$ cat config.mk
export PLATFORM = ihp-sg13g2
export DESIGN_NAME = reg_cmd_arbiter
export DESIGN_NICKNAME = d
export VERILOG_FILES = /design/src/rtl/reg_cmd_arbiter.sv
export SDC_FILE = /design/constraint.sdc
export NUM_CORES = 1
export LEC_CHECK = 0
export ABC_AREA = 1
export ABC_CLOCK_PERIOD_IN_PS = 2070
export BUFFER_PORTS_ARGS = -buffer_cell sg13g2_buf_4
export CAP_MARGIN = 20
export CORE_UTILIZATION = 52
export DETAILED_ROUTE_END_ITERATION = 10
export PLACE_DENSITY = 0.83
export SYNTH_ARGS = -nofsm -noshare
export SYNTH_HDL_FRONTEND = slang
export SYNTH_SLANG_ARGS = --single-unit
$ cat constraint.sdc
create_clock -name clk -period 2.07 [get_ports clk]
set_clock_uncertainty 0.2 [all_clocks]
set_input_delay 0.414 -clock clk [delete_from_list [all_inputs] [get_ports clk]]
set_output_delay 0.414 -clock clk [all_outputs]
set_load 0.02 [all_outputs]
$ cat src/rtl/reg_cmd_arbiter.sv
`default_nettype none
// ============================================================================
// Module      : reg_cmd_arbiter
// Description : Serialises up to four register requesters onto one register
//               command bus. Round-robin by default; define
//               REG_ARB_FIXED_PRIO_EN for fixed lowest-index-first priority.
// Revision    : 1.0 - initial release
// ============================================================================
module reg_cmd_arbiter #(
    parameter int NUM_REQ = 2
) (
    input  logic                  clk,
    input  logic                  rst,
    input  logic [NUM_REQ-1:0]    req,
    input  logic [2*NUM_REQ-1:0]  req_cmd,
    input  logic [8*NUM_REQ-1:0]  req_addr,
    input  logic [32*NUM_REQ-1:0] req_wdata,
    output logic [NUM_REQ-1:0]    ack,
    output logic [31:0]           rdata,
    output logic [1:0]            cmd,
    output logic [7:0]            cmd_addr,
    output logic [31:0]           cmd_data_m2s,
    input  logic [31:0]           cmd_data_s2m
);

    localparam int PTR_W = (NUM_REQ > 1) ? $clog2(NUM_REQ) : 1;

    localparam logic [1:0] c_cmd_idle    = 2'b00;
    localparam logic [1:0] c_cmd_read    = 2'b01;
    localparam logic [1:0] c_cmd_illegal = 2'b11;

    typedef enum logic [1:0] {
        ST_IDLE    = 2'd0,
        ST_ISSUE   = 2'd1,
        ST_RD_WAIT = 2'd2,
        ST_ACK     = 2'd3
    } state_t;

    state_t             r_state;
    logic [PTR_W-1:0]   r_win;
    logic [1:0]         r_cmd;
`ifndef REG_ARB_FIXED_PRIO_EN
    logic [PTR_W-1:0]   r_ptr;
    int                 w_idx;
`endif

    logic [NUM_REQ-1:0] w_elig;
    logic               w_any;
    logic [PTR_W-1:0]   w_win;
    logic [1:0]         w_win_cmd;
    logic [7:0]         w_win_addr;
    logic [31:0]        w_win_wdata;
    logic [NUM_REQ-1:0] w_grant_vec;
    logic [NUM_REQ-1:0] w_ack_vec;

    always_comb begin
        w_elig = '0;
        w_any  = 1'b0;
        w_win  = '0;
        for (int i = 0; i < NUM_REQ; i++) begin
            w_elig[i] = req[i] && (req_cmd[2*i +: 2] != c_cmd_idle);
        end
`ifdef REG_ARB_FIXED_PRIO_EN
        // Descending scan: the lowest eligible index is assigned last and wins.
        for (int i = NUM_REQ - 1; i >= 0; i--) begin
            if (w_elig[i]) begin
                w_any = 1'b1;
                w_win = PTR_W'(i);
            end
        end
`else
        // Descending offset scan: the requester closest to ptr is assigned last.
        w_idx = 0;
        for (int i = NUM_REQ - 1; i >= 0; i--) begin
            w_idx = int'(r_ptr) + i;
            if (w_idx >= NUM_REQ) w_idx = w_idx - NUM_REQ;
            if (w_elig[w_idx]) begin
                w_any = 1'b1;
                w_win = PTR_W'(w_idx);
            end
        end
`endif
        w_win_cmd   = req_cmd[2*w_win +: 2];
        w_win_addr  = req_addr[8*w_win +: 8];
        w_win_wdata = req_wdata[32*w_win +: 32];
        for (int i = 0; i < NUM_REQ; i++) begin
            w_grant_vec[i] = (w_win == PTR_W'(i));
            w_ack_vec[i]   = (r_win == PTR_W'(i));
        end
    end

    always_ff @(posedge clk) begin
        if (rst) begin
            r_state      <= ST_IDLE;
            r_win        <= '0;
            r_cmd        <= c_cmd_idle;
`ifndef REG_ARB_FIXED_PRIO_EN
            r_ptr        <= '0;
`endif
            ack          <= '0;
            rdata        <= '0;
            cmd          <= c_cmd_idle;
            cmd_addr     <= '0;
            cmd_data_m2s <= '0;
        end else begin
            case (r_state)
                ST_IDLE: begin
                    if (w_any) begin
                        r_win <= w_win;
                        r_cmd <= w_win_cmd;
`ifndef REG_ARB_FIXED_PRIO_EN
                        r_ptr <= (w_win == PTR_W'(NUM_REQ - 1)) ? '0 : w_win + 1'b1;
`endif
                        if (w_win_cmd == c_cmd_illegal) begin
                            r_state <= ST_ACK;
                            ack     <= w_grant_vec;
                            rdata   <= '0;
                        end else begin
                            r_state      <= ST_ISSUE;
                            cmd          <= w_win_cmd;
                            cmd_addr     <= w_win_addr;
                            cmd_data_m2s <= w_win_wdata;
                        end
                    end
                end
                ST_ISSUE: begin
                    cmd          <= c_cmd_idle;
                    cmd_addr     <= '0;
                    cmd_data_m2s <= '0;
                    if (r_cmd == c_cmd_read) begin
                        r_state <= ST_RD_WAIT;
                    end else begin
                        r_state <= ST_ACK;
                        ack     <= w_ack_vec;
                        rdata   <= '0;
                    end
                end
                ST_RD_WAIT: begin
                    r_state <= ST_ACK;
                    ack     <= w_ack_vec;
                    rdata   <= cmd_data_s2m;
                end
                ST_ACK: begin
                    r_state <= ST_IDLE;
                    ack     <= '0;
                    rdata   <= '0;
                end
                default: r_state <= ST_IDLE;
            endcase
        end
    end

endmodule
`default_nettype wire

==> flow_summary.yaml, run 1 <==
timing:
  period_minus_slack_ns: 1.67
  hold_violations: 0
  timing.setup.tns_ns: 0
  drv_fanout: 1
  max_slew_margin: 0.868
  slew_violations: 0
  period_share: 0.809
  max_freq_mhz: 597
  tightestPinTransition_ns: 0.331
  setup_viol: 0
  rsz0062_at_grt: "false"
placement:
  dpl.hpwl_um: 17500
  port-buffer-count: 195
  gp_congestion: 0.558
power_and_ir_drop:
  p_sw_frac: 0.260
  p_comb_frac: 0.294
  peakVddDrop_uv: 6440
  power_frac_seq: 0.507
  p_clk_frac: 0.199
  power_leakage_nw: 343
  power.switching_w: 0.00136
  p_int_w: 0.00387
  powerDensity_nw_per_um2: 409
critical_path:
  worstReg2RegEnd: "rdata[10]$_SDFFE_PP0P_"
  crit_path_end_kind: "register"
  slowest_stage: "a21oi_1"
  crit_chain: "nor2_1 -> inv_1 -> nor2_1 -> a21oi_1 -> nand2_2 -> inv_4 -> buf_1 -> nor2_1 -> nor2_1"
  cp-start-kind: "register"
  r2r-start: "r_state[1]$_SDFFE_PP0P_"
  rrSetupSlack_ns: 0.40
  cp_max_fo: 8
  worst-r2r-cell-count: 9
  crit_arrival_ns: 1.69
  worst_path_most_repeated_cell: "nor2_1"
  crit_path_max_incr_delay_ns: 0.28
  required_ns: 2.08
  critical_path_class: "reg -> reg"
finish:
  drive_above_1_share: 0.257
  nets: 1089
  areaGrowthSynthToFinish_pct: 45.1
  num_antenna_cells: 0
  nFillCells: 766
  final_util: 0.766
route:
  dr.pass1.iters: 4
  ant_nets: 0
  viasPerCell: 5.00
  first_iter_violations: 191
  drt-total-wl_um: 20800
  num_vias: 4905
  drc: 0
  post_drt_wl_per_cell_um: 21.2
worst_hold_path:
  min_path_type: "reg -> reg"
  hold_depth: 2
  holdPathEnd: "cmd[1]$_SDFFE_PP0P_"
  hp-start: "cmd[1]$_SDFFE_PP0P_"
synthesis:
  netlist.area_leader.share: 0.457
  synth_area_leaders: "dfrbpq_1, nand3_1, nand2_1"
  ys_seq_area_frac: 0.457
  synthMuxAreaShare: 0
  netlist_instances: 652
  ys.flop_type: "dfrbpq_1"
  synth_largest_area_cell: "dfrbpq_1"
  synth_simple_gate_area_frac: 0.457
  ys_warn_count: 1
  synthesis.area_um2: 8790
  ys_types: 21
  ys_top_cells_by_count: "nand2_1, nand3_1, nor2_1"
  synth_comb_area_leader: "simple AND/OR/NAND/NOR gates"
  synth-seq-cells: 82
  synth_compound_gate_area_share: 0.0147
  avgSynthCellArea_um2: 13.5
  synthXorXnorAreaFrac: 0
  yosysMostFrequentCell: "nand2_1"
clock_network:
  post_cts_resize_count: 0
  clock-root-buffer: "buf_4"
  clk_pin_slew_ns: 0.04
  tritoncts: "done"
  clock-sinks: 82
  clock_path_buffers: 2
  cts_buffers: 17
  htreeDepth: 4
  clk_latency_ns: 0.33
grt:
  grt_pass1_wl_um: 32100
  grt_usage: 0.103
  grt_overflow: 0
  first_global_vias: 4947
  antenna_found_initial: 0
  grt_max_degree: 17
die:
  core_um2: 16700
  io_pins: 196
  taps: 0
  die_height_um: 165
  die_w_um: 165
  start_util: 0.528
  core.rowCount: 34
  die_area_um2: 27200
job:
  max-cap-violations: 0
status:
  violations: "max-fanout violations"
  status: "finished, violations left"
logic make-up after synthesis:
logic type	Yosys count
buf+inv	73
other cells	1
compound gates	14
simple gates	482
flops	82
per-layer routing:
metal,vias up,share of wire,track usage,routed length [um]
Metal2,2175,0.57,0.277,11800
Metal5,-,0,0,0
Metal3,69,0.41,0.151,8580
Metal1,2661,-,-,-
Metal4,0,0.023,0,475
registers in the layout, summed over array words and instances (netlist names):
signal	cells
cmd_data_m2s	32
r_cmd	2
ack	2
cmd_addr	8
rdata	32
r_ptr	1
cmd	2
r_state	2
r_win	1
power by group through the flow:
| stage | combinational, W | clock, W | sequential [W] |
|---|---|---|---|
| after global routing | 0.00169 | 0.00113 | 0.00267 |
| after floorplan | 0.000772 | 0 | 0.00280 |
| after global placement | 0.00150 | 0 | 0.00267 |
| after CTS | 0.00155 | 0.00106 | 0.00265 |
| after detailed placement | 0.00154 | 0 | 0.00267 |
| final | 0.00154 | 0.00104 | 0.00265 |
per-stage QoR:
step | hold slack [ns] | setup slack [ns] | total power (W) | cells | instance area (um^2)
2_1_floorplan | 0.0849 | 0.457 | 0.00357 | 733 | 9380
3_3_place_gp | 0.0986 | 0.149 | 0.00417 | 949 | 12300
3_5_place_dp | 0.0992 | 0.0804 | 0.00421 | 949 | 12300
4_1_cts | 0.00959 | 0.393 | 0.00526 | 980 | 12700
5_1_grt | 0.109 | 0.240 | 0.00550 | 981 | 12800
6_report | 0.104 | 0.396 | 0.00522 | 981 | 12800
final cells by class:
cell class / count / area (um^2) / area share
Clock buffer: 17 / 392 / 0.0307
Clock inverter: 14 / 76.2 / 0.00597
Multi-Input combinational cell: 496 / 4140 / 0.325
Timing Repair Buffer: 266 / 3390 / 0.266
Inverter: 24 / 138 / 0.0108
Tie cell: 82 / 595 / 0.0467
Sequential cell: 82 / 4020 / 0.315
repair_timing:
action / CTS / global route
setup buffers: 0 / 0
hold buffers: 0 / 1
endpoints found under the hold margin: 0 / 3
placed cells by master (no fill, tap or decap):
master,count
a21oi_1,8
a22oi_1,1
buf_1,62
buf_2,5
buf_4,198
buf_8,17
dfrbpq_1,82
dlygate4sd3_1,1
inv_1,36
inv_2,1
inv_4,1
nand2_1,124
nand2_2,6
nand2b_1,91
nand3_1,106
nor2_1,106
nor2_2,22
nor2b_1,24
nor2b_2,2
nor3_1,1
o21ai_1,5
tiehi,82
worst max path at each step:
stage	cells past startpoint	endpoint	from	slack, ns
2_1_floorplan	14	cmd_addr[0]$_SDFFE_PP0P_	req[0]	0.46
3_3_place_gp	13	rdata[13]$_SDFFE_PP0P_	req_cmd[2]	0.15
6_report	9	rdata[10]$_SDFFE_PP0P_	r_state[1]$_SDFFE_PP0P_	0.40
3_5_place_dp	13	rdata[23]$_SDFFE_PP0P_	req[0]	0.08
5_1_grt	9	rdata[13]$_SDFFE_PP0P_	r_state[1]$_SDFFE_PP0P_	0.24
4_1_cts	9	rdata[10]$_SDFFE_PP0P_	r_state[1]$_SDFFE_PP0P_	0.39
critical path: cells and delay by family, from the launching register on:
| family | cells | cell delay, ns |
|---|---|---|
| simple gates | 5 | 0.50 |
| buf+inv | 3 | 0.33 |
| compound gates | 1 | 0.28 |
| flops | 1 | 0.22 |
Note: power is estimated with default switching activity, not from simulation.
==> inputs of run 2 (changes only) <==
- ABC_AREA: 1 -> 0
- ABC_CLOCK_PERIOD_IN_PS: 2070 -> 1700
- CORE_UTILIZATION: 52 -> 49
- PLACE_DENSITY: 0.83 -> 0.82
- clock period: 2.07 -> 1.7 ns (I/O delays scaled with it)
==> run 2 against run 1 <==
Critical endpoint is now rdata[25]$_SDFFE_PP0P_. The flow still finishes with violations (max-fanout violations). Via count shrank 21%. Synthesized area down 15%. Register-to-register slack worse by 0.28 ns. Highest routed layer unchanged. Non-clock buffer count shrank 11. Synthesized cell count shrank 37%. Critical path depth shrank 1. Sequential power rose by 11%.
==> flow_summary.yaml, run 2 <==
grt:
  grt_overflow: 0
  grt_usage: 0.103
  grt_max_degree: 17
  first_global_vias: 4031
  antenna_found_initial: 0
  grt_pass1_wl_um: 29300
route:
  drt-total-wl_um: 19200
  drt-metal2-wl_um: 11100
  dr.max_layer_used: "Metal4"
  ant_nets: 0
  viasPerCell: 5.16
  drc: 0
  routed-wl-metal4_um: 628
  num_vias: 3868
  dr.pass1.iters: 4
  post_drt_wl_per_cell_um: 25.5
  first_iter_violations: 189
  route.metal3.wl_um: 7470
status:
  violations: "max-fanout violations"
  status: "finished, violations left"
die:
  core_um2: 14900
  die_area_um2: 25200
  start_util: 0.502
  die_height_um: 159
  io_pins: 196
  taps: 0
  core.rowCount: 32
  die_w_um: 159
finish:
  final_util: 0.787
  mostFrequentLayoutCells: "buf_4, o21ai_1, dfrbpq_1, tiehi, inv_1"
  nets: 858
  final_common_cell: "buf_4"
  num_antenna_cells: 0
  drive_above_1_share: 0.323
  areaGrowthSynthToFinish_pct: 56.7
  largestRegisters: "cmd_data_m2s: 32 flops, rdata: 32 flops, cmd_addr: 8 flops"
clock_network:
  clock-sinks: 82
  cts_buffers: 17
  cts_setup_buffers: 0
  tritoncts: "done"
  clk_latency_ns: 0.33
  clock-root-buffer: "buf_4"
  htreeDepth: 4
  clock_path_buffers: 2
  clk_pin_slew_ns: 0.04
critical_path:
  cpLargestDelayFamily: "compound AO/OA/AOI/OAI gates"
  r2r-start: "r_ptr$_SDFFE_PP0P_"
  crit_arrival_ns: 1.60
  worst_path_most_repeated_cell: "a21o_1"
  crit_path_max_incr_delay_ns: 0.21
  crit_buf_inv: 3
  crit_chain: "nor2b_1 -> a21oi_1 -> a21o_1 -> o21ai_1 -> buf_8 -> buf_2 -> buf_1 -> a21o_1"
  cp_max_fo: 8
  cp-start-kind: "register"
  worst-r2r-cell-count: 8
  critical_path_class: "reg -> reg"
  slowest_stage: "dfrbpq_1"
  endpoint: "rdata[25]$_SDFFE_PP0P_"
  rrSetupSlack_ns: 0.12
  crit_path_end_kind: "register"
  cp-startpoint: "r_ptr$_SDFFE_PP0P_"
  worstReg2RegEnd: "rdata[25]$_SDFFE_PP0P_"
  required_ns: 1.71
  worst-path-stages: 8
timing:
  drv_fanout: 1
  tightestPinTransition_ns: 0.198
  period_minus_slack_ns: 1.58
  period_share: 0.931
  max_slew_margin: 0.921
  rsz0062_at_grt: "false"
  setup_viol: 0
  worst_slack_ns: 0.117
  slew_violations: 0
  hold_violations: 0
  max_freq_mhz: 632
synthesis:
  netlist_instances: 410
  synth_area_leaders: "dfrbpq_1, o21ai_1, mux2_1"
  yosysMostFrequentCell: "o21ai_1"
  synth-seq-cells: 82
  synth_largest_area_cell: "dfrbpq_1"
  ys_seq_area_frac: 0.536
  ys_warn_count: 1
  netlist.area_leader.share: 0.536
  ys_types: 29
  ys.flop_type: "dfrbpq_1"
  synthesis.area_um2: 7490
  avgSynthCellArea_um2: 18.3
  ys_top_cells_by_count: "o21ai_1, dfrbpq_1, inv_1"
placement:
  place_ws_ns: -0.108
  port-buffer-count: 195
  gp_congestion: 0.571
  dpl.hpwl_um: 15900
power_and_ir_drop:
  powerDensity_nw_per_um2: 441
  power_leakage_nw: 311
  peakVddDrop_uv: 6560
job:
  max-cap-violations: 0
worst_hold_path:
  min_path_type: "in -> reg"
[run 2: cell types whose count changed in the layout (fill, tap and decap cells not counted), sizes merged, moves of 37 or more]
cell    delta
nor2     -123
nand3    -102
a21o      +37
mux2      +44
nand2    -122
nand2b    -86
o21ai     +86
[run 2: cells by family after synthesis]
kind of cell / synth area share
xor+xnor: 0.00194
flops: 0.536
buf+inv: 0.0797
other cells: 0.000969
mux: 0.107
compound gates: 0.193
simple gates: 0.0807
[run 2: worst min-delay path: stages]
cell,delay (ns)
buf_4,0.06
and2_1,0.06
a21o_1,0.07
[run 2: metrics by stage]
stage          power [W]  instance area [um^2]  hold slack (ns)  setup TNS (ns)  std cells
5_1_grt          0.00539                 11700        0.0000305               0        750
3_5_place_dp     0.00393                 11200           0.0908           -1.56        712
3_3_place_gp     0.00390                 11100           0.0809               0        708
2_1_floorplan    0.00343                  8080           0.0709               0        491
6_report         0.00518                 11700           0.0274               0        750
4_1_cts          0.00521                 11600          0.00286               0        744
[run 2: report_power, final]
| part | total, W | switching [W] | internal (W) |
|---|---|---|---|
| Combinational | 0.000986 | 0.000456 | 0.000530 |
| Sequential | 0.00293 | 0.0000745 | 0.00286 |
| Clock | 0.00126 | 0.000525 | 0.000734 |
[run 2: layout make-up]
| type | instances | area (um^2) |
|---|---|---|
| Clock buffer | 17 | 392 |
| Clock inverter | 14 | 76.2 |
| Fill cell | 591 | 3180 |
| Inverter | 47 | 256 |
| Multi-Input combinational cell | 253 | 2870 |
| Sequential cell | 82 | 4020 |
| Tie cell | 82 | 595 |
| Timing Repair Buffer | 255 | 3530 |
[run 2: routing by layer]
layer,vias to the layer above,track usage
Metal5,-,0
Metal4,0,0.00535
Metal3,108,0.145
Metal2,1729,0.278
Metal1,2031,-
[run 2: how the worst min path moves through the flow]
stage | start | to | slack [ns] | depth (start not counted)
2_1_floorplan | r_cmd[1]$_SDFFE_PP0P_ | r_cmd[1]$_SDFFE_PP0P_ | 0.07 | 2
3_3_place_gp | r_cmd[1]$_SDFFE_PP0P_ | r_cmd[1]$_SDFFE_PP0P_ | 0.08 | 2
3_5_place_dp | r_cmd[0]$_SDFFE_PP0P_ | r_cmd[0]$_SDFFE_PP0P_ | 0.09 | 2
4_1_cts | cmd_data_s2m[0] | rdata[0]$_SDFFE_PP0P_ | 0.003 | 3
5_1_grt | cmd_data_s2m[13] | rdata[13]$_SDFFE_PP0P_ | 0.00003 | 3
6_report | cmd_data_s2m[13] | rdata[13]$_SDFFE_PP0P_ | 0.03 | 3
[run 2: timing repair]
item / in CTS / in global routing
hold endpoints to repair: 1 / 6
resized for setup: 0 / 0
hold buffers: 1 / 6
==> inputs of run 3 (changes only) <==
- CTS_CLUSTER_SIZE: unset -> 4
- SETUP_SLACK_MARGIN: unset -> 0.4
- TNS_END_PERCENT: unset -> 10
==> run 3 against run 2 <==
The flow still finishes with violations (max-fanout violations). Final area rose by 3.6%. Combinational power is 11% higher. Worst setup slack better by 0.19 ns. Sequential share of layout area decreased by 1.1 points. Via count grew 2.5%. Sequential power about the same. Power up 1.9%. Cell count rose by 2.4%. Clock power barely moved. Critical endpoint is now cmd_data_m2s[28]$_SDFFE_PP0P_. Highest routed layer unchanged.
==> flow_summary.yaml, run 3 (same netlist as run 2, synthesis figures left out) <==
die:
  io_pins: 196
  start_util: 0.502
  core.rowCount: 32
  core_um2: 14900
  die_w_um: 159
  die_height_um: 159
  taps: 0
  die_area_um2: 25200
timing:
  setup_viol: 0
  drv_fanout: 1
  tightestPinTransition_ns: 0.201
  rsz0062_at_grt: "true"
  max_slew_margin: 0.920
  whs_ns: 0.0308
  slew_violations: 0
  period_share: 0.818
  period_minus_slack_ns: 1.39
  hold_violations: 0
  timing.setup.tns_ns: 0
  max_freq_mhz: 719
critical_path:
  required_ns: 1.70
  crit_buf_inv: 4
  crit_chain: "buf_16 -> o21ai_1 -> buf_2 -> a21o_1 -> a21oi_2 -> buf_8 -> buf_16 -> o21ai_1 -> o21ai_1"
  crit_path_end_kind: "register"
  cpLargestDelayFamily: "compound AO/OA/AOI/OAI gates"
  crit_path_max_incr_delay_ns: 0.18
  slowest_stage: "o21ai_1"
  worst_path_most_repeated_cell: "o21ai_1"
  cp_max_fo: 8
  cp-start-kind: "primary input"
  crit_arrival_ns: 1.39
  critical_path_class: "in -> reg"
clock_network:
  clk_pin_slew_ns: 0.03
  clock-sinks: 82
  clock_path_buffers: 2
  htreeDepth: 4
  clk_latency_ns: 0.33
  cts_buffers: 17
  tritoncts: "done"
  clock-root-buffer: "buf_4"
worst_hold_path:
  min_path_type: "in -> reg"
grt:
  first_global_vias: 4050
  use_metal3: 0.149
  antenna_found_initial: 0
  grt_pass1_wl_um: 28300
  grt_use_metal4: 0
  grt_overflow: 0
  grt_util_metal2: 0.256
  grt_usage: 0.0979
  top_usage_layer: "Metal2"
  grt_max_degree: 17
route:
  drc: 0
  viasPerCell: 5.16
  num_vias: 3963
  drt-total-wl_um: 19100
  dr.pass1.iters: 4
  ant_nets: 0
  first_iter_violations: 224
  post_drt_wl_per_cell_um: 24.9
finish:
  num_antenna_cells: 0
  nets: 876
  finalInstanceArea_um2: 12200
  largestRegisters: "cmd_data_m2s: 32 flops, rdata: 32 flops, cmd_addr: 8 flops"
  final_common_cell: "buf_4"
  mostFrequentLayoutCells: "buf_4, o21ai_1, tiehi"
  multi_input_area_um2: 2880
  seqCellArea_um2: 4020
  nFillCells: 548
  drive_above_1_share: 0.342
  areaGrowthSynthToFinish_pct: 62.4
placement:
  place_area_um2: 11100
  dpl.hpwl_um: 15200
  gp_congestion: 0.583
  port-buffer-count: 195
power_and_ir_drop:
  p_total_w: 0.00528
  peakVddDrop_uv: 5910
  powerDensity_nw_per_um2: 434
  power_leakage_nw: 300
job:
  max-cap-violations: 0
status:
  status: "finished, violations left"
  violations: "max-fanout violations"
-- run 3: changes by cell type in the layout (fill, tap and decap cells not counted) --
cell           before  now
nor2b_1             3    2
dfrbpq_2            0    3
a21oi_1             9    7
a21oi_2             2    4
buf_1              31   36
nor2b_2             0    1
dlygate4sd3_1       7    5
dfrbpq_1           82   79
buf_4             201  200
buf_16              1    4
buf_8              23   34
buf_2               9   11
-- run 3: path summary, 6_finish.rpt --
kind,depth (start not counted),slack [ns],endpoint,from
setup / recovery,9,0.31,cmd_data_m2s[28]$_SDFFE_PP0P_,req_cmd[3]
hold reg to reg,2,0.10,cmd_data_m2s[30]$_SDFFE_PP0P_,cmd_data_m2s[30]$_SDFFE_PP0P_
setup reg to reg,7,0.35,cmd_data_m2s[15]$_SDFFE_PP0P_,r_state[0]$_SDFFE_PP0P_
hold / removal,3,0.03,rdata[22]$_SDFFE_PP0P_,cmd_data_s2m[22]
-- run 3: area by class of cell --
class / instances / area share
timing repair buffer: 273 / 0.324
clock inverter: 14 / 0.00627
tie: 82 / 0.0489
multi-input combinational: 253 / 0.237
clock buffer: 17 / 0.0322
inverter: 47 / 0.0210
sequential: 82 / 0.331
-- run 3: per-layer routing --
layer,part of all wire,routed length (um)
Metal3,0.41,7920
Metal4,0.021,393
Metal5,0,0
Metal2,0.57,10800
-- run 3: where the power goes --
part | switching, W | total [W] | internal (W)
sequential | 0.0000692 | 0.00293 | 0.00286
combinational | 0.000483 | 0.00109 | 0.000609
clock | 0.000519 | 0.00125 | 0.000734
-- run 3: worst reg2reg max path, stage by stage (launching register included) --
cell      delay [ns]
dfrbpq_2        0.20
nor2_2          0.11
nand2_2         0.08
nor4_2          0.20
buf_2           0.17
buf_8           0.10
o21ai_1         0.08
o21ai_1         0.06
-- run 3: repair_timing --
action	CTS	global route
gates resized for setup	34	15
setup buffers	17	6
endpoints found under the hold margin	0	5
hold buffers	0	5
pin swaps	15	9
setup endpoints to repair	75	77
-- run 3: stage by stage --
stage / std cells / setup slack (ns) / utilization
after floorplan: 491 / 0.171 / -
after global placement: 709 / 0.0180 / 0.742
after detailed placement: 709 / -0.0648 / 0.742
after CTS: 757 / 0.370 / 0.798
after global routing: 768 / 0.295 / 0.815
final: 768 / 0.309 / 0.815
